The PDK used here is ASAP7 with modified .lib files: the timing, capacitance and power values were changed, while the .lef, .gds and wire RC files are unchanged. All results below are for the modified .lib, and differ from what the original PDK gives.

[config.mk]
export PLATFORM = asap7
export DESIGN_NAME = shift_arbiter
export DESIGN_NICKNAME = d
export VERILOG_FILES = /design/src/rtl/shift_pkg.sv /design/src/rtl/shift_arbiter_barrel.sv /design/src/rtl/shift_arbiter.sv
export SDC_FILE = /design/constraint.sdc
export NUM_CORES = 1
export LEC_CHECK = 0
export BC_NLDM_LIB_FILES = /design/modified/asap7sc7p5t_AO_RVT_FF_nldm_211120.lib /design/modified/asap7sc7p5t_INVBUF_RVT_FF_nldm_220122.lib /design/modified/asap7sc7p5t_OA_RVT_FF_nldm_211120.lib /design/modified/asap7sc7p5t_SIMPLE_RVT_FF_nldm_211120.lib /design/modified/asap7sc7p5t_SEQ_RVT_FF_nldm_220123.lib
export BUFFER_PORTS_ARGS = -buffer_cell BUFx2_ASAP7_75t_R
export CAP_MARGIN = 40
export CORE_ASPECT_RATIO = 0.9
export CORE_MARGIN = 2
export CORE_UTILIZATION = 55
export CORNER = BC
export DETAILED_ROUTE_END_ITERATION = 10
export PLACE_DENSITY_LB_ADDON = 0.2
export SYNTH_ARGS = -nofsm -noshare
export SYNTH_HDL_FRONTEND = slang
export SYNTH_SLANG_ARGS = --single-unit
export TNS_END_PERCENT = 100
[constraint.sdc]
# times in ps, capacitances in fF
create_clock -name clk -period 390 [get_ports clk]
set_input_delay 58.5 -clock clk [delete_from_list [all_inputs] [get_ports clk]]
set_output_delay 58.5 -clock clk [all_outputs]
set_load 2 [all_outputs]
[src/rtl/shift_pkg.sv]
// Shared definitions for the shift arbiter: datapath widths, op encodings,
// FSM state encoding and a reserved-op helper.
package shift_pkg;

    localparam int DATA_W = 16;
    localparam int CNT_W  = 4;
    localparam int OP_W   = 3;

    typedef enum logic [OP_W-1:0] {
        OP_ROL = 3'b000,
        OP_SLL = 3'b001,
        OP_SRA = 3'b010,
        OP_SRL = 3'b011
    } shift_op_e;

    typedef enum logic {
        ST_IDLE = 1'b0,
        ST_HOLD = 1'b1
    } state_e;

    // Ops 100-111 carry no shift meaning; the operand passes through.
    function automatic logic is_reserved(input logic [OP_W-1:0] op);
        return op[OP_W-1];
    endfunction

endpackage

[src/rtl/shift_arbiter_barrel.sv]
// 16-bit four-stage barrel shifter. Stage k moves the data by 2**k when
// cnt[k] is set, so any count 0..15 takes exactly four mux levels.
// Unknown op codes leave the data untouched.
module shift_arbiter_barrel
    import shift_pkg::*;
(
    input  logic [DATA_W-1:0] data_in,
    input  logic [CNT_W-1:0]  cnt,
    input  logic [OP_W-1:0]   op,
    output logic [DATA_W-1:0] data_out
);

    logic [CNT_W:0][DATA_W-1:0] stage;

    assign stage[0] = data_in;

    for (genvar k = 0; k < CNT_W; k++) begin : g_stage
        localparam int S = 1 << k;
        logic [DATA_W-1:0] moved;

        // Candidate result of this stage for the selected op.
        always_comb begin
            moved = stage[k];
            case (op)
                OP_ROL:  moved = {stage[k][DATA_W-1-S:0], stage[k][DATA_W-1:DATA_W-S]};
                OP_SLL:  moved = {stage[k][DATA_W-1-S:0], {S{1'b0}}};
                OP_SRA:  moved = {{S{stage[k][DATA_W-1]}}, stage[k][DATA_W-1:S]};
                OP_SRL:  moved = {{S{1'b0}}, stage[k][DATA_W-1:S]};
                default: moved = stage[k];
            endcase
        end

        assign stage[k+1] = cnt[k] ? moved : stage[k];
    end

    assign data_out = stage[CNT_W];

endmodule

[src/rtl/shift_arbiter.sv]
// Two-requester shift unit: arbitrates between requesters, registers the
// winner's operands and presents the shifted result one cycle later.
//
// Handshake: a transfer happens on a rising edge where valid and ready are
// both high. On the request side req_ready is a combinational one-hot grant
// that depends on req_valid; on the response side rsp_valid never depends on
// rsp_ready, and rsp_data/rsp_id/rsp_err hold steady while rsp_valid is high
// and rsp_ready is low.
//
// Build option: define SHIFT_ARB_ROUND_ROBIN_EN for round-robin tie breaking
// (pointer flips away from each granted requester); leave it undefined for
// fixed priority with requester 0 winning ties.
module shift_arbiter
    import shift_pkg::*;
(
    input  logic              clk,
    input  logic              rst,
    input  logic [1:0]        req_valid,
    output logic [1:0]        req_ready,
    input  logic [DATA_W-1:0] req_in0,
    input  logic [DATA_W-1:0] req_in1,
    input  logic [CNT_W-1:0]  req_cnt0,
    input  logic [CNT_W-1:0]  req_cnt1,
    input  logic [OP_W-1:0]   req_op0,
    input  logic [OP_W-1:0]   req_op1,
    output logic              rsp_valid,
    input  logic              rsp_ready,
    output logic [DATA_W-1:0] rsp_data,
    output logic              rsp_id,
    output logic              rsp_err,
    output state_e            dbg_state
);

    state_e            state_q, state_d;
    logic [DATA_W-1:0] opnd_q;
    logic [CNT_W-1:0]  cnt_q;
    logic [OP_W-1:0]   op_q;
    logic              id_q;

    logic              rsp_fire;
    logic              can_accept;
    logic              accept;
    logic              grant_id;

`ifdef SHIFT_ARB_ROUND_ROBIN_EN
    logic              rr_ptr_q;

    // Round-robin pointer: after each grant the other requester is preferred.
    always_ff @(posedge clk) begin
        if (rst) begin
            rr_ptr_q <= 1'b0;
        end else if (accept) begin
            rr_ptr_q <= ~grant_id;
        end
    end

    // Ties go to the pointer's requester; a lone requester always wins.
    always_comb begin
        grant_id = (req_valid == 2'b11) ? rr_ptr_q : req_valid[1];
    end
`else
    // Fixed priority: requester 0 wins whenever it is valid.
    always_comb begin
        grant_id = ~req_valid[0];
    end
`endif

    // Accept when the holding slot is free or is being drained this cycle.
    always_comb begin
        rsp_valid  = (state_q == ST_HOLD);
        rsp_fire   = rsp_valid && rsp_ready;
        can_accept = !rst && ((state_q == ST_IDLE) || rsp_fire);
        accept     = can_accept && (|req_valid);
        req_ready  = 2'b00;
        if (accept) begin
            req_ready = grant_id ? 2'b10 : 2'b01;
        end
    end

    // Next state: a new accept keeps HOLD, a bare drain returns to IDLE.
    always_comb begin
        state_d = state_q;
        if (accept) begin
            state_d = ST_HOLD;
        end else if (rsp_fire) begin
            state_d = ST_IDLE;
        end
    end

    // FSM state register.
    always_ff @(posedge clk) begin
        if (rst) begin
            state_q <= ST_IDLE;
        end else begin
            state_q <= state_d;
        end
    end

    // Operand registers load only on accept, so they stay put under backpressure.
    always_ff @(posedge clk) begin
        if (rst) begin
            opnd_q <= '0;
            cnt_q  <= '0;
            op_q   <= '0;
            id_q   <= 1'b0;
        end else if (accept) begin
            opnd_q <= grant_id ? req_in1  : req_in0;
            cnt_q  <= grant_id ? req_cnt1 : req_cnt0;
            op_q   <= grant_id ? req_op1  : req_op0;
            id_q   <= grant_id;
        end
    end

    shift_arbiter_barrel u_barrel (
        .data_in  (opnd_q),
        .cnt      (cnt_q),
        .op       (op_q),
        .data_out (rsp_data)
    );

    // Response sidebands come straight from the held registers.
    always_comb begin
        rsp_id    = id_q;
        rsp_err   = is_reserved(op_q);
        dbg_state = state_q;
    end

endmodule

[asap7_excerpts/config.mk]
# From asap7/config.mk (excerpt)
# The design's config.mk overrides what is set with ?=.
export DONT_USE_CELLS          = *x1p*_ASAP7* *xp*_ASAP7*
export DONT_USE_CELLS          += SDF* ICG*
export IO_PLACER_H             ?= M4
export IO_PLACER_V             ?= M5
export PLACE_DENSITY ?= 0.60
export MIN_ROUTING_LAYER       ?= M2
export MIN_CLK_ROUTING_LAYER   ?= M4
export MAX_ROUTING_LAYER       ?= M7
[asap7_excerpts/tech.lef]
# From asap7/lef/asap7_tech_1x_201209.lef (excerpt)
LAYER M2
  TYPE ROUTING ;
  DIRECTION HORIZONTAL ;
  WIDTH 0.018 ;
  PITCH 0.045 0.036 ;
END M2
LAYER M3
  TYPE ROUTING ;
  DIRECTION VERTICAL ;
  PITCH 0.036 ;
  WIDTH 0.018 ;
END M3
LAYER M4
  TYPE ROUTING ;
  DIRECTION HORIZONTAL ;
  PITCH 0.048 ;
  WIDTH 0.024 ;
END M4
LAYER M5
  TYPE ROUTING ;
  DIRECTION VERTICAL ;
  PITCH 0.048 ;
  WIDTH 0.024 ;
END M5
LAYER M6
  TYPE ROUTING ;
  DIRECTION HORIZONTAL ;
  PITCH 0.064 ;
  WIDTH 0.032 ;
END M6
LAYER M7
  TYPE ROUTING ;
  DIRECTION VERTICAL ;
  PITCH 0.064 ;
  WIDTH 0.032 ;
  TYPE ROUTING ;
  DIRECTION VERTICAL ;
END M7
# From asap7/lef/asap7sc7p5t_28_R_1x_220121a.lef (excerpt)
SITE asap7sc7p5t
  CLASS CORE ;
  SIZE 0.054 BY 0.270 ;
END asap7sc7p5t
[asap7_excerpts/setRC.tcl]
# From asap7/setRC.tcl (excerpt)
# Resistance in kohm and capacitance in fF, per um of wire. Final timing uses extracted values instead.
set_layer_rc -layer M2 -resistance 4.62311E-02 -capacitance 1.84542E-01
set_layer_rc -layer M3 -resistance 3.63251E-02 -capacitance 1.53955E-01
set_layer_rc -layer M4 -resistance 2.03083E-02 -capacitance 1.89434E-01
set_layer_rc -layer M5 -resistance 1.93005E-02 -capacitance 1.71593E-01
set_layer_rc -layer M6 -resistance 1.18619E-02 -capacitance 1.76146E-01
set_layer_rc -layer M7 -resistance 1.25311E-02 -capacitance 1.47030E-01
set_wire_rc -signal -resistance 3.23151E-02 -capacitance 1.73323E-01
set_wire_rc -clock -resistance 5.13971E-02 -capacitance 1.44549E-01
[asap7_excerpts/modified/cells.lib]
/* Modified .lib (not the original ASAP7 values) */
/* An excerpt, not the whole library; the values are the modified ones that the flow read. It holds,
   for a selection of cell families, the type with the most total area after synthesis of the first
   run. It also covers part of the worst setup path after layout of the first run. Delay tables are
   given for some arcs of that path, cut to the rows and columns near its slews and loads. Where
   several tables fit an arc's edges, the slowest sets its delay; tables that set no delay on this
   path are left out. The other tables are samples, cut to their first index points. Units and
   nominal conditions, the same in each file, are given once. Everything else is left out. */
/* /design/modified/asap7sc7p5t_AO_RVT_FF_nldm_211120.lib (modified) */
library (asap7sc7p5t_AO_RVT_FF_nldm_211120) {
  delay_model : table_lookup;
  capacitive_load_unit (1,ff);
  leakage_power_unit : "1pW";
  time_unit : "1ps";
  voltage_unit : "1V";
  input_threshold_pct_fall : 50;
  input_threshold_pct_rise : 50;
  nom_voltage : 0.77;
  output_threshold_pct_fall : 50;
  output_threshold_pct_rise : 50;
  slew_lower_threshold_pct_fall : 10;
  slew_lower_threshold_pct_rise : 10;
  slew_upper_threshold_pct_fall : 90;
  slew_upper_threshold_pct_rise : 90;
  lu_table_template (delay_template_7x7_x1) {
    variable_1 : input_net_transition;
    variable_2 : total_output_net_capacitance;
  }
  power_lut_template (power_template_7x7_x1) {
    variable_1 : input_transition_time;
    variable_2 : total_output_net_capacitance;
  }
  cell (AO21x1_ASAP7_75t_R) {
    area : 0.08748;
    pin (Y) {
      direction : output;
      function : "(A1 * A2) + (B)";
      max_capacitance : 46.08;
      timing () {
        related_pin : "B";
        timing_sense : positive_unate;
        timing_type : combinational;
        when : "(!A1 * A2)";
        cell_fall (delay_template_7x7_x1) {
          index_1 ("20, 40, 80, 160");
          index_2 ("0.72, 1.44, 2.88");
          values ( \
            "20.9177, 23.4551, 27.8297", \
            "24.6267, 27.261, 31.7255", \
            "30.1656, 32.9261, 37.5392", \
            "38.8365, 41.8582, 46.6724" \
          );
        }
      }
    }
    pin (A1) {
      direction : input;
      capacitance : 0.533207;
    }
    pin (A2) {
      direction : input;
      capacitance : 0.545389;
    }
    pin (B) {
      direction : input;
      capacitance : 0.545638;
    }
  }
  cell (AOI211x1_ASAP7_75t_R) {
    area : 0.17496;
    leakage_power () {
      value : 58.3007;
    }
    pin (Y) {
      direction : output;
      function : "(!A1 * !B * !C) + (!A2 * !B * !C)";
      max_capacitance : 46.08;
      internal_power () {
        related_pin : "C";
        when : "(!A1 * !A2 * !B)";
        rise_power (power_template_7x7_x1) {
          index_1 ("5, 10");
          index_2 ("0.72, 1.44, 2.88");
          values ( \
            "0.253474, 0.257894, 0.261875", \
            "0.24782, 0.250822, 0.254925" \
          );
        }
      }
    }
    pin (A1) {
      direction : input;
      capacitance : 0.787562;
    }
    pin (A2) {
      direction : input;
      capacitance : 0.85742;
    }
    pin (B) {
      direction : input;
      capacitance : 0.838563;
    }
    pin (C) {
      direction : input;
      capacitance : 0.911325;
    }
  }
}
/* /design/modified/asap7sc7p5t_INVBUF_RVT_FF_nldm_220122.lib (modified) */
library (asap7sc7p5t_INVBUF_RVT_FF_nldm_211120) {
  lu_table_template (delay_template_7x7_x1) {
    variable_1 : input_net_transition;
    variable_2 : total_output_net_capacitance;
  }
  cell (BUFx2_ASAP7_75t_R) {
    area : 0.0729;
    leakage_power () {
      value : 101.765;
    }
    pin (Y) {
      direction : output;
      function : "A";
      max_capacitance : 92.16;
      timing () {
        related_pin : "A";
        timing_sense : positive_unate;
        timing_type : combinational;
        cell_fall (delay_template_7x7_x1) {
          index_1 ("5, 10");
          index_2 ("1.44, 2.88, 5.76");
          values ( \
            "12.7253, 14.8252, 18.4499", \
            "14.2813, 16.3828, 19.9797" \
          );
        }
      }
    }
    pin (A) {
      direction : input;
      capacitance : 0.565501;
    }
  }
  cell (INVx1_ASAP7_75t_R) {
    area : 0.04374;
    leakage_power () {
      value : 49.9028;
    }
    pin (Y) {
      direction : output;
      function : "!A";
      max_capacitance : 46.08;
    }
    pin (A) {
      direction : input;
      capacitance : 0.765762;
    }
  }
  cell (INVx3_ASAP7_75t_R) {
    area : 0.0729;
    pin (Y) {
      direction : output;
      function : "!A";
      max_capacitance : 92.16;
      timing () {
        related_pin : "A";
        timing_sense : negative_unate;
        timing_type : combinational;
        cell_rise (delay_template_7x7_x1) {
          index_1 ("10, 20, 40");
          index_2 ("11.52, 23.04, 46.08");
          values ( \
            "21.2142, 35.2236, 63.6908", \
            "25.9532, 40.2525, 68.4649", \
            "34.558, 50.1019, 78.3822" \
          );
        }
      }
    }
    pin (A) {
      direction : input;
      capacitance : 2.19458;
    }
  }
}
/* /design/modified/asap7sc7p5t_OA_RVT_FF_nldm_211120.lib (modified) */
library (asap7sc7p5t_OA_RVT_FF_nldm_211120) {
  lu_table_template (delay_template_7x7_x1) {
    variable_1 : input_net_transition;
    variable_2 : total_output_net_capacitance;
  }
  power_lut_template (power_template_7x7_x1) {
    variable_1 : input_transition_time;
    variable_2 : total_output_net_capacitance;
  }
  cell (OA211x2_ASAP7_75t_R) {
    area : 0.11664;
    leakage_power () {
      value : 110.969;
    }
    pin (Y) {
      direction : output;
      function : "(A1 * B * C) + (A2 * B * C)";
      max_capacitance : 92.16;
      timing () {
        related_pin : "A1";
        timing_sense : positive_unate;
        timing_type : combinational;
        cell_rise (delay_template_7x7_x1) {
          index_1 ("5, 10, 20");
          index_2 ("1.44, 2.88");
          values ( \
            "17.0359, 19.5743", \
            "18.2853, 20.7394", \
            "20.6906, 23.2044" \
          );
        }
      }
      internal_power () {
        related_pin : "C";
        when : "(!A1 * A2 * B)";
        rise_power (power_template_7x7_x1) {
          index_1 ("5, 10");
          index_2 ("1.44, 2.88");
          values ( \
            "0.290245, 0.297833", \
            "0.287554, 0.294884" \
          );
        }
      }
    }
    pin (A1) {
      direction : input;
      capacitance : 0.454579;
    }
    pin (A2) {
      direction : input;
      capacitance : 0.479152;
    }
    pin (B) {
      direction : input;
      capacitance : 0.367094;
    }
    pin (C) {
      direction : input;
      capacitance : 0.375699;
    }
  }
}
/* /design/modified/asap7sc7p5t_SIMPLE_RVT_FF_nldm_211120.lib (modified) */
library (asap7sc7p5t_SIMPLE_RVT_FF_nldm_250407) {
  lu_table_template (delay_template_7x7) {
    variable_1 : input_net_transition;
    variable_2 : total_output_net_capacitance;
  }
  cell (AND2x2_ASAP7_75t_R) {
    area : 0.08748;
    cell_leakage_power : 95.0451;
    leakage_power () {
      value : 95.0451;
    }
    pin (Y) {
      direction : output;
      function : "(A * B)";
      max_capacitance : 92.16;
      timing () {
        related_pin : "A";
        timing_sense : positive_unate;
        timing_type : combinational;
        cell_rise (delay_template_7x7) {
          index_1 ("5, 10");
          index_2 ("1.44, 2.88");
          values ( \
            "12.021, 14.0794", \
            "12.8234, 14.8798" \
          );
        }
      }
    }
    pin (A) {
      direction : input;
      capacitance : 0.559872;
    }
    pin (B) {
      direction : input;
      capacitance : 0.571241;
    }
  }
  cell (NAND2x1_ASAP7_75t_R) {
    area : 0.08748;
    cell_leakage_power : 72.2926;
    leakage_power () {
      value : 72.2926;
    }
    pin (Y) {
      direction : output;
      function : "(!A) + (!B)";
      max_capacitance : 46.08;
      timing () {
        related_pin : "A";
        timing_sense : negative_unate;
        timing_type : combinational;
        cell_fall (delay_template_7x7) {
          index_1 ("40, 80");
          index_2 ("0.72, 1.44");
          values ( \
            "8.31812, 10.5939", \
            "9.25629, 12.3377" \
          );
        }
      }
    }
    pin (A) {
      direction : input;
      capacitance : 0.917133;
    }
    pin (B) {
      direction : input;
      capacitance : 0.918467;
    }
  }
  cell (NOR2x1_ASAP7_75t_R) {
    area : 0.08748;
    cell_leakage_power : 41.7443;
    leakage_power () {
      value : 41.7443;
    }
    pin (Y) {
      direction : output;
      function : "(!A * !B)";
      max_capacitance : 46.08;
      timing () {
        related_pin : "A";
        timing_sense : negative_unate;
        timing_type : combinational;
        cell_rise (delay_template_7x7) {
          index_1 ("5, 10");
          index_2 ("0.72, 1.44, 2.88");
          values ( \
            "9.33562, 11.9348, 17.0185", \
            "11.0125, 13.6947, 18.8038" \
          );
        }
      }
    }
    pin (A) {
      direction : input;
      capacitance : 1.11123;
    }
    pin (B) {
      direction : input;
      capacitance : 1.12627;
    }
  }
  cell (OR3x1_ASAP7_75t_R) {
    area : 0.08748;
    cell_leakage_power : 68.4383;
    leakage_power () {
      value : 68.4383;
    }
    pin (Y) {
      direction : output;
      function : "(A) + (B) + (C)";
      max_capacitance : 46.08;
      timing () {
        related_pin : "C";
        timing_sense : positive_unate;
        timing_type : combinational;
        cell_fall (delay_template_7x7) {
          index_1 ("10, 20, 40");
          index_2 ("0.72, 1.44");
          values ( \
            "28.4728, 32.0141", \
            "30.8226, 34.3475", \
            "34.3431, 37.9844" \
          );
        }
      }
    }
    pin (A) {
      direction : input;
      capacitance : 0.542567;
    }
    pin (B) {
      direction : input;
      capacitance : 0.508945;
    }
    pin (C) {
      direction : input;
      capacitance : 0.536402;
    }
  }
}
/* /design/modified/asap7sc7p5t_SEQ_RVT_FF_nldm_220123.lib (modified) */
library (asap7sc7p5t_SEQ_RVT_FF_nldm_220123) {
  lu_table_template (delay_template_7x7) {
    variable_1 : input_net_transition;
    variable_2 : total_output_net_capacitance;
  }
  power_lut_template (passive_power_template_7x1) {
    variable_1 : input_transition_time;
  }
  cell (DFFHQNx1_ASAP7_75t_R) {
    area : 0.2916;
    leakage_power () {
      value : 239.61;
    }
    pin (QN) {
      direction : output;
      function : "IQN";
      max_capacitance : 46.08;
      timing () {
        related_pin : "CLK";
        timing_sense : non_unate;
        timing_type : rising_edge;
        cell_fall (delay_template_7x7) {
          index_1 ("20, 40");
          index_2 ("1.44, 2.88, 5.76");
          values ( \
            "58.4483, 66.8752, 79.8135", \
            "64.1733, 72.5982, 85.5363" \
          );
        }
      }
    }
    pin (CLK) {
      direction : input;
      capacitance : 0.51679;
      internal_power () {
        when : "(!D * !QN)";
        fall_power (passive_power_template_7x1) {
          index_1 ("5, 10");
          values ( \
            "0.934321, 0.926779" \
          );
        }
      }
    }
    pin (D) {
      direction : input;
      capacitance : 0.615136;
    }
    ff (IQN,IQNN) {
      clocked_on : "CLK";
      next_state : "!D";
    }
  }
}
Results with the modified .lib:
Cells and area after synthesis of the first run, for the excerpt's cell types
Instances and area: DFFHQNx1 (number 25, area of all instances 7.290 µm²); OA211x2 (number 47, area of all instances 5.482 µm²); AOI211x1 (number 31, area of all instances 5.424 µm²); NAND2x1 (number 45, area of all instances 3.937 µm²); AO21x1 (number 41, area of all instances 3.587 µm²); BUFx2 (number 35, area of all instances 2.552 µm²); INVx1 (number 41, area of all instances 1.793 µm²); AND2x2 (number 18, area of all instances 1.575 µm²); OR3x1 (number 10, area of all instances 0.875 µm²); NOR2x1 (number 6, area of all instances 0.525 µm²); INVx3 (number 1, area of all instances 0.073 µm²); types not in the excerpt (25) (number 149, area of all instances 18.692 µm²); total (number 449, area of all instances 51.803 µm²).

Cell delays on the worst setup path of the routed design of the first run
With extracted wires. A load is pins plus wire; the timer also models wire resistance, so a delay can differ from the table's value at that load.

Path type: reg2out. Launch clock arrival: 36.3 ps.

Arcs: DFFHQNx1 (pins CLK -> QN, edge in and out rise -> fall, input wire delay 0.0 ps, input slew 35.3 ps, load capacitance 2.94 fF, cell delay 71.5 ps); INVx3 (pins A -> Y, edge in and out fall -> rise, input wire delay 0.1 ps, input slew 36.8 ps, load capacitance 18.61 fF, cell delay 39.9 ps); NAND2x1 (pins A -> Y, edge in and out rise -> fall, input wire delay 7.2 ps, input slew 69.3 ps, load capacitance 0.76 fF, cell delay 9.2 ps); BUFx3 (pins A -> Y, edge in and out fall -> fall, input wire delay 0.1 ps, input slew 12.3 ps, load capacitance 22.22 fF, cell delay 28.2 ps); AO21x1 (pins B -> Y, edge in and out fall -> fall, input wire delay 3.9 ps, input slew 43.1 ps, load capacitance 1.70 fF, cell delay 28.5 ps); AO32x1 (pins A1 -> Y, edge in and out fall -> fall, input wire delay 0.1 ps, input slew 14.6 ps, load capacitance 1.80 fF, cell delay 28.1 ps); OR3x1 (pins C -> Y, edge in and out fall -> fall, input wire delay 0.2 ps, input slew 16.2 ps, load capacitance 0.54 fF, cell delay 29.0 ps); AO32x1 (pins A3 -> Y, edge in and out fall -> fall, input wire delay 0.0 ps, input slew 10.4 ps, load capacitance 0.67 fF, cell delay 26.3 ps); BUFx2 (pins A -> Y, edge in and out fall -> fall, input wire delay 0.1 ps, input slew 9.6 ps, load capacitance 2.24 fF, cell delay 15.2 ps).

Arrival time: 324.0 ps. Required time: 331.5 ps. Setup slack: 7.5 ps.

Results with the modified .lib:
==> results of run 1 <==
-- area by class of cell --
| type | count | area share [%] |
|---|---|---|
| Inverter | 44 | 3.61 |
| Tap cell | 66 | 3.40 |
| Timing Repair Buffer | 86 | 11.7 |
| Multi-Input combinational cell | 328 | 67.2 |
| Clock buffer | 4 | 1.16 |
| Sequential cell | 25 | 12.9 |
-- Yosys cell counts --
| cell type | n |
|---|---|
| AND2x2 | 18 |
| AND3x1 | 13 |
| AND4x1 | 2 |
| AND5x1 | 1 |
| AO211x2 | 3 |
| AO21x1 | 41 |
| AO221x1 | 13 |
| AO22x1 | 1 |
| AO22x2 | 1 |
| AO31x2 | 7 |
| AO32x1 | 11 |
| AOI211x1 | 31 |
| AOI21x1 | 6 |
| AOI221x1 | 2 |
| AOI22x1 | 4 |
| BUFx2 | 35 |
| BUFx3 | 9 |
| BUFx4f | 1 |
| BUFx6f | 7 |
| DFFHQNx1 | 25 |
| INVx1 | 41 |
| INVx2 | 1 |
| INVx3 | 1 |
| INVx6 | 1 |
| NAND2x1 | 45 |
| NOR2x1 | 6 |
| OA211x2 | 47 |
| OA21x2 | 24 |
| OA222x2 | 2 |
| OA22x2 | 8 |
| OA31x2 | 1 |
| OAI21x1 | 13 |
| OAI22x1 | 5 |
| OR2x2 | 7 |
| OR3x1 | 10 |
| OR4x1 | 6 |
-- layout by cell type, fill, tap and decap left out, drive strengths merged, types with 7 or more instances in the layout --
cell,synthesis,final
AND2,18,18
AND3,13,13
AO21,41,41
AO221,13,13
AO31,7,7
AO32,11,11
AOI211,31,31
BUF,52,90
DFFHQN,25,25
INV,44,44
NAND2,45,45
OA21,24,24
OA211,47,47
OA22,8,8
OAI21,13,13
OR2,7,7
OR3,10,10
-- through the flow --
stage / instances / setup slack (ps) / total power [W] / cell area, µm² / hold slack (ps)
6_report: 553 / 7.45 / 0.000527 / 56.5 / 31.0
5_1_grt: 553 / 2.81 / 0.000541 / 56.5 / 31.3
4_1_cts: 553 / 8.48 / 0.000525 / 56.5 / 31.0
3_5_place_dp: 549 / 58.4 / 0.000430 / 55.9 / 57.2
3_3_place_gp: 549 / 61.4 / 0.000430 / 55.9 / 56.2
2_1_floorplan: 449 / 90.7 / 0.000387 / 51.8 / 54.2
-- kinds of logic (layout without fill, tap and decap cells) --
kind of cell / Yosys count / count (layout) / synth area share, %
flip-flops: 25 / 25 / 14.1
buffers and inverters: 96 / 134 / 12.6
AO/OA/AOI/OAI: 220 / 220 / 54.8
AND/OR/NAND/NOR: 108 / 108 / 18.5
-- path summary, 6_finish.rpt --
check / start / to / depth (start not counted) / slack, ps
worst max-delay path: cnt_q[0] / rsp_data[0] / 8 / 7
worst min-delay path: req_valid[1] / dbg_state / 3 / 31
worst max register to register: dbg_state / cnt_q[1] / 7 / 122
worst min register to register: rsp_id / rsp_id / 1 / 61
-- per-layer routing --
layer	GRT usage [%]	vias up	share of wire, %
M4	3.10	46	14
M2	19.0	2381	35
M5	1.89	0	3.2
M1	-	1754	-
M7	0	-	0
M6	0	0	0
M3	15.8	392	47
-- tightest hold or removal path, stage by stage --
cell and delay (ps):
BUFx2 10, NOR2x1 10, AOI21x1 9
-- where the power goes --
part | switching [W] | internal, W | total (W)
logic | 0.000133 | 0.000149 | 0.000281
registers | 0.0000111 | 0.000137 | 0.000148
clock network | 0.0000318 | 0.0000666 | 0.0000983
total | 0.000176 | 0.000352 | 0.000527
-- sequential cells by signal, summed over array words and instances, names as in the netlist --
signal     cells
rsp_id         1
cnt_q          4
dbg_state      1
op_q           3
opnd_q        16
-- timing repair --
| action | 4_1_cts | 5_1_grt |
|---|---|---|
| resized for setup | 0 | 1 |
| setup buffers | 0 | 0 |
| hold buffers | 0 | 0 |
| setup endpoints to repair | 0 | 1 |
==> reports/qor.txt, run 1 <==
Status - completed
Die X - 14.2 µm
DR vias/cell - 8.27
Wire length on M4 - 180 µm
Share of layout cells above drive strength 1 - 43.7%
Sequential cell area - 7.32 µm²
CP delay by family, top - buffers and inverters
Area Overhead vs Synth - 9.12%
Top cell type by total area after synthesis - DFFHQNx1
DIE AREA - 188 µm²
Largest cells by area after synthesis - DFFHQNx1 (14%), OA211x2 (11%), AOI211x1 (10%)
Flops & latches, synth - 25
Period utilization - 98.1%
DRC - 0
Crit path DAT - 324 ps
CP peak stage delay - 71 ps
Clk_skew - 5.31 ps
Crit-path cells - INVx3, NAND2x1, BUFx3, AO21x1, AO32x1, OR3x1, AO32x1, BUFx2
Sequential fraction of the synthesis area - 14.1%
Syn Area/Cell - 0.115 µm²
# H-tree levels - 1
Final setup fails - 0
Initial Utilization - 57.3%
HP Class - primary input to register
Die height - 13.2 µm
Vias - 4573
CTS clk-pin slew, worst paths - 36 ps
WL M3 - 624 µm
Crit-path most repeated cell - AO32x1
Crit end category - primary output
Slew @ Worst Pin - 104 ps
CTS tree - done
Antenna-violating nets left - 0
Synth Cell Area - 51.8 µm²
Max Fanout on Critical Path - 31
Vias in the first global route - 4072
Drt pass-1 iters - 4
Post-Route WL - 1310 µm
Global-route wire length before repair - 2080 µm
Fill cells - 524
# IOs - 73
Fin. max-slew vios - 0
Crit start category - register
Slowest-stage cell, CP - DFFHQNx1
Core Region - 90.5 µm²
CTS sink cnt - 25
Clock root buffer - BUFx2
Clk Latency, worst-skew pair - 37 ps
TNS Setup - 0 ps
Hold Fails Final Rpt - 0
Placer congestion estimate - 0.658
Max_cap viols - 0
Syn Inst Count - 449
Initial DRC Count - 137
Post-DP HPWL - 1030 µm
Peak supply drop - 0.00398 V
# nets final - 539
Row cnt - 33
Critical Path RT - 332 ps
Fmax - 2610 MHz
Finished Core Util - 62.5%
Synth top area share - 14.1%
Ant diodes - 0
M2 wire length - 466 µm
WL per Instance - 2.38 µm
Critical path class - register to primary output
PwrDens - 9330 nW/µm²
Total grt overflow - 0
Rel. slew slack - 67.5%
Largest net degree at the start of global routing - 54
Leakage - 36.9 nW
CTS Buffer Depth - 2
Yosys warnings - 1
Synthesized Nets - 500
Cts bufs inserted - 3
Buffers plus inverters on the worst setup path - 3
Total track usage - 8.20%
Crit path time final - 383 ps
RSZ-0062 raised after global routing - false
Area used by multi-input combinational logic - 38.0 µm²
Unique masters post-synth - 36
I/O Buffers - 72
(Power assumes the default switching activity.)
==> run 2, diff against run 1 <==
Clock period 390 ps to 470 ps, I/O delays scaled along.
Results with the modified .lib:
==> run 2 against run 1 <==
  * Setup slack gained 29 ps
  * Die area did not move
  * Cell area down 1.2%
  * Largest power group unchanged
  * Global-route usage barely moved
  * Sequential cell count stayed put
  * Register-to-register slack improved by 58 ps
  * Routed wire length is 1.8% higher
  * Hold slack better by 13 ps
  * Sequential share of layout area up 0.13 points
  * Combinational power shrank 18%
==> reports/qor.txt, run 2 (synthesized netlist as in run 1, its figures left out) <==
Reg2Reg Depth - 7
Max Fanout on Critical Path - 31
Hold Buf Count CTS - 0
Die X - 14.2 µm
Core Region - 90.5 µm²
CTS sink cnt - 25
HP Class - primary input to register
Worst hold slack - 43.7 ps
Share of layout cells above drive strength 1 - 42.7%
DP Cell Count - 542
Crit-path cells - INVx3, NAND2x1, AO22x2, OA222x2, AO32x1, AOI221x1, BUFx2
Reg-to-reg startpoint - dbg_state
Peak supply drop - 0.00306 V
Row cnt - 33
WL M3 - 620 µm
Max_cap viols - 0
# nets final - 532
Crit end category - primary output
Most common cell after layout, fill and taps aside - BUFx2
Post-CTS sizing - 0
Slowest-stage cell, CP - DFFHQNx1
Fin. max-slew vios - 0
Area Overhead vs Synth - 7.80%
Leakage - 35.9 nW
Setup bufs post-CTS - 0
Fin cells - 546
Clk_skew - 4.30 ps
Final setup fails - 0
R2r endpoint - cnt_q[1]
Hold Crit Depth - 3
Total grt overflow - 0
Wire length on M4 - 206 µm
DR vias/cell - 8.58
WL per Instance - 2.45 µm
DIE AREA - 188 µm²
Biggest register - opnd_q
RSZ-0062 raised after global routing - false
Antenna-violating nets left - 0
Post-DP HPWL - 1030 µm
Vias - 4685
Biggest regs - opnd_q: 16 flops, cnt_q: 4 flops, op_q: 3 flops
Die height - 13.2 µm
Most frequent cells in the layout - BUFx2 (75), OA211x2 (47), NAND2x1 (45)
Finished Core Util - 61.7%
Largest register FFs - 16
TNS Setup - 0 ps
Period utilization - 92.1%
Largest net degree at the start of global routing - 54
# H-tree levels - 1
PwrDens - 7790 nW/µm²
Initial Utilization - 57.3%
Worst hold path endpoint - dbg_state
CTS tree - done
CP peak stage delay - 111 ps
Initial DRC Count - 232
# IOs - 73
Post-Route WL - 1340 µm
I/O Buffers - 72
Drt pass-1 iters - 4
DRC - 0
Hold Startpoint - req_valid[1]
Clk Latency, worst-skew pair - 37 ps
Vias in the first global route - 3983
Hold Fails Final Rpt - 0
Critical Path RT - 400 ps
Crit path time final - 433 ps
CTS Buffer Depth - 2
Clock root buffer - BUFx2
Status - completed
Final Power - 0.000435 W
Crit start category - register
Total track usage - 8.21%
Cts bufs inserted - 3
Placer congestion estimate - 0.637
Crit path DAT - 363 ps
Global-route wire length before repair - 2080 µm
CTS clk-pin slew, worst paths - 34 ps
M2 wire length - 469 µm
Critical path class - register to primary output
Slew @ Worst Pin - 140 ps
Internal reg-to-reg setup slack - 180 ps
Ant diodes - 0
Fmax - 2310 MHz
Rel. slew slack - 56.4%
run 2: cell types whose count changed in the layout (fill, tap and decap cells not counted):
cell | previous run | this run
BUFx3 | 12 | 6
DFFHQNx1 | 23 | 24
BUFx6f | 2 | 1
DFFHQNx2 | 2 | 1
run 2: layer usage:
metal / track usage, % / share of wire (%) / up-vias
M7: 0 / 0 / -
M6: 0 / 0 / 0
M5: 1.68 / 3.1 / 2
M4: 3.10 / 15 / 56
M3: 15.6 / 46 / 478
M2: 19.5 / 35 / 2409
M1: - / - / 1740
run 2: worst max path at each step:
stage / startpoint / endpoint / slack (ps) / depth (start not counted)
2_1_floorplan: cnt_q[0] / rsp_data[1] / 159 / 9
5_1_grt: cnt_q[0] / rsp_data[10] / 30 / 7
4_1_cts: cnt_q[0] / rsp_data[10] / 48 / 7
6_report: cnt_q[0] / rsp_data[10] / 37 / 7
3_3_place_gp: cnt_q[0] / rsp_data[10] / 99 / 7
3_5_place_dp: cnt_q[0] / rsp_data[10] / 95 / 7
run 2: metrics by stage:
step | instance area, µm² | setup WS [ps]
floorplan | 51.8 | 159
global placement | 55.2 | 99.3
detailed placement | 55.2 | 94.9
CTS | 55.8 | 47.8
global route | 55.8 | 29.7
finish | 55.8 | 36.9
run 2: critical path: cells and delay by family, from the launching register on:
kind,cells,cell delay (ps)
buffers and inverters,2,36
DFF,1,111
and+or+nand+nor,1,66
AOI/OAI and AO/OA,4,107
run 2: area by class of cell:
class,instances,area (µm²)
clock buffer,4,0.656
multi-input combinational,328,38.0
timing repair buffer,79,5.92
tap,66,1.92
fill,511,34.6
inverter,44,2.04
sequential,25,7.30
run 2: power by group:
group          switching (W)  internal [W]
Sequential         0.0000106      0.000113
Clock              0.0000265     0.0000553
Combinational       0.000109      0.000121
Total               0.000146      0.000289
==> run 3, diff against run 2 <==
Settings changed: GPL_TIMING_DRIVEN set to 0.
Results with the modified .lib:
==> run 3 against run 2 <==
  * Cell count increased by 8.1%
  * Hold slack worse by 5.1 ps
  * Critical endpoint is now rsp_data[1]
  * Routed wire length up 8.8%
  * Sequential power hardly changed
  * Setup slack better by 31 ps
  * Critical path type unchanged
  * Sequential share of layout area shrank 0.84 points
  * Clock power about the same
  * Combinational power is 12% higher
  * Die area unchanged
  * Largest power group unchanged
==> reports/qor.txt, run 3 (synthesized netlist as in run 1, its figures left out) <==
Initial DRC Count - 182
# nets final - 576
# H-tree levels - 1
Net Sw Frac - 33.0%
Global-route wire length before repair - 2230 µm
Crit end category - primary output
CTS sink cnt - 25
Die X - 14.2 µm
Comb pwr share - 55.7%
Max_cap viols - 0
RSZ-0062 raised after global routing - false
Sequential cell area - 7.29 µm²
Final setup fails - 0
HP Class - primary input to register
Slowest-stage cell, CP - DFFHQNx1
WL per Instance - 2.47 µm
DP Cell Count - 586
Setup bufs post-CTS - 0
Fin. max-slew vios - 0
Placed Area - 58.9 µm²
Area Overhead vs Synth - 15.0%
Hold Crit Depth - 2
Status - completed
M2 wire length - 487 µm
Hold Buf Count CTS - 0
Crit path DAT - 331 ps
Rel. slew slack - 75.5%
Post-DP HPWL - 1170 µm
Vias in the first global route - 4251
CTS Buffer Depth - 2
DRC - 0
WL M3 - 668 µm
Cts bufs inserted - 3
Most frequent cells in the layout - BUFx2 (109), OA211x2 (47), NAND2x1 (45)
PwrDens - 7730 nW/µm²
Critical path depth in cells - 10
Leakage - 39.9 nW
Biggest regs - opnd_q: 16 flops, cnt_q: 4 flops, op_q: 3 flops
Buffers plus inverters on the worst setup path - 5
Crit-path most repeated cell - BUFx3
Post-Route WL - 1460 µm
Fin worst setup slack - 68.3 ps
I/O Buffers - 71
CTS tree - done
Slew @ Worst Pin - 78.3 ps
Final Cell Area - 59.6 µm²
Crit path time final - 402 ps
Peak supply drop - 0.00342 V
Clock Power Share - 17.7%
Total grt overflow - 0
CP delay by family, top - compound AO/OA/AOI/OAI gates
DR vias/cell - 8.28
Max Used Layer - M6
Die height - 13.2 µm
Reg2Reg Depth - 8
Hold Fails Final Rpt - 0
TNS Setup - 0 ps
Clk_skew - 3.22 ps
NetSw - 0.000152 W
Clock root buffer - BUFx2
Largest register FFs - 16
Crit-path cells - INVx3, BUFx6f, AND2x2, BUFx3, AOI21x1, AO221x1, AO21x1, AO32x1, BUFx3, BUFx2
Placer congestion estimate - 0.660
Initial Utilization - 57.3%
Clk Latency, worst-skew pair - 36 ps
CTS clk-pin slew, worst paths - 32 ps
Vias - 4884
Core Region - 90.5 µm²
Row cnt - 33
Post-CTS sizing - 0
DIE AREA - 188 µm²
Critical path class - register to primary output
Worst slack, placed - 124 ps
Fmax - 2490 MHz
Share of layout cells above drive strength 1 - 47.3%
Biggest register - opnd_q
# IOs - 73
Area used by multi-input combinational logic - 38.0 µm²
Total internal power - 0.000309 W
Total track usage - 8.92%
Max Fanout on Critical Path - 10
Largest net degree at the start of global routing - 16
Most common cell after layout, fill and taps aside - BUFx2
Sequential share of power - 26.6%
Ant diodes - 0
Period utilization - 85.5%
Fill cells - 526
Wire length on M4 - 243 µm
Fin cells - 590
Drt pass-1 iters - 5
Antenna-violating nets left - 0
Critical Path RT - 400 ps
CP peak stage delay - 83 ps
Worst hold slack - 38.5 ps
Crit start category - register
-- run 3: cell types whose count changed in the layout (fill, tap and decap cells not counted) --
cell      previous run  this run
DFFHQNx2             1         0
BUFx2               75       109
DFFHQNx1            24        25
BUFx3                6         9
BUFx6f               1         7
BUFx4f               0         1
-- run 3: area by class of cell --
type	count	share of cell area, %
tap	66	3.23
clock buffer	4	1.10
sequential	25	12.2
buffer	52	7.52
multi-input combinational	328	63.8
timing repair buffer	71	8.69
inverter	44	3.43
-- run 3: path summary, 6_finish.rpt --
| kind | slack (ps) | to | start |
|---|---|---|---|
| max | 68 | rsp_data[1] | cnt_q[0] |
| min | 39 | opnd_q[11] | rst |
| max reg2reg | 232 | opnd_q[3] | dbg_state |
| min reg2reg | 58 | cnt_q[3] | cnt_q[3] |
-- run 3: per-layer routing --
layer  vias to the layer above  track usage (%)
M6                           0                0
M7                           -                0
M3                         520             17.2
M4                          82             3.49
M2                        2450             20.4
M1                        1828                -
M5                           4             2.21
-- run 3: per-stage QoR --
| stage | utilization [%] | power, W |
|---|---|---|
| after floorplan | - | 0.000322 |
| after global placement | 65.1 | 0.000378 |
| after detailed placement | 65.1 | 0.000379 |
| after CTS | 65.8 | 0.000458 |
| after global routing | 65.8 | 0.000470 |
| final | 65.8 | 0.000461 |
-- run 3: power groups by stage --
stage                     combinational [W]   clock, W  sequential, W
after CTS                          0.000254  0.0000815       0.000122
final                              0.000257  0.0000815       0.000122
after floorplan                    0.000198          0       0.000124
after detailed placement           0.000254          0       0.000126
after global placement             0.000252          0       0.000126
after global routing               0.000264  0.0000835       0.000123
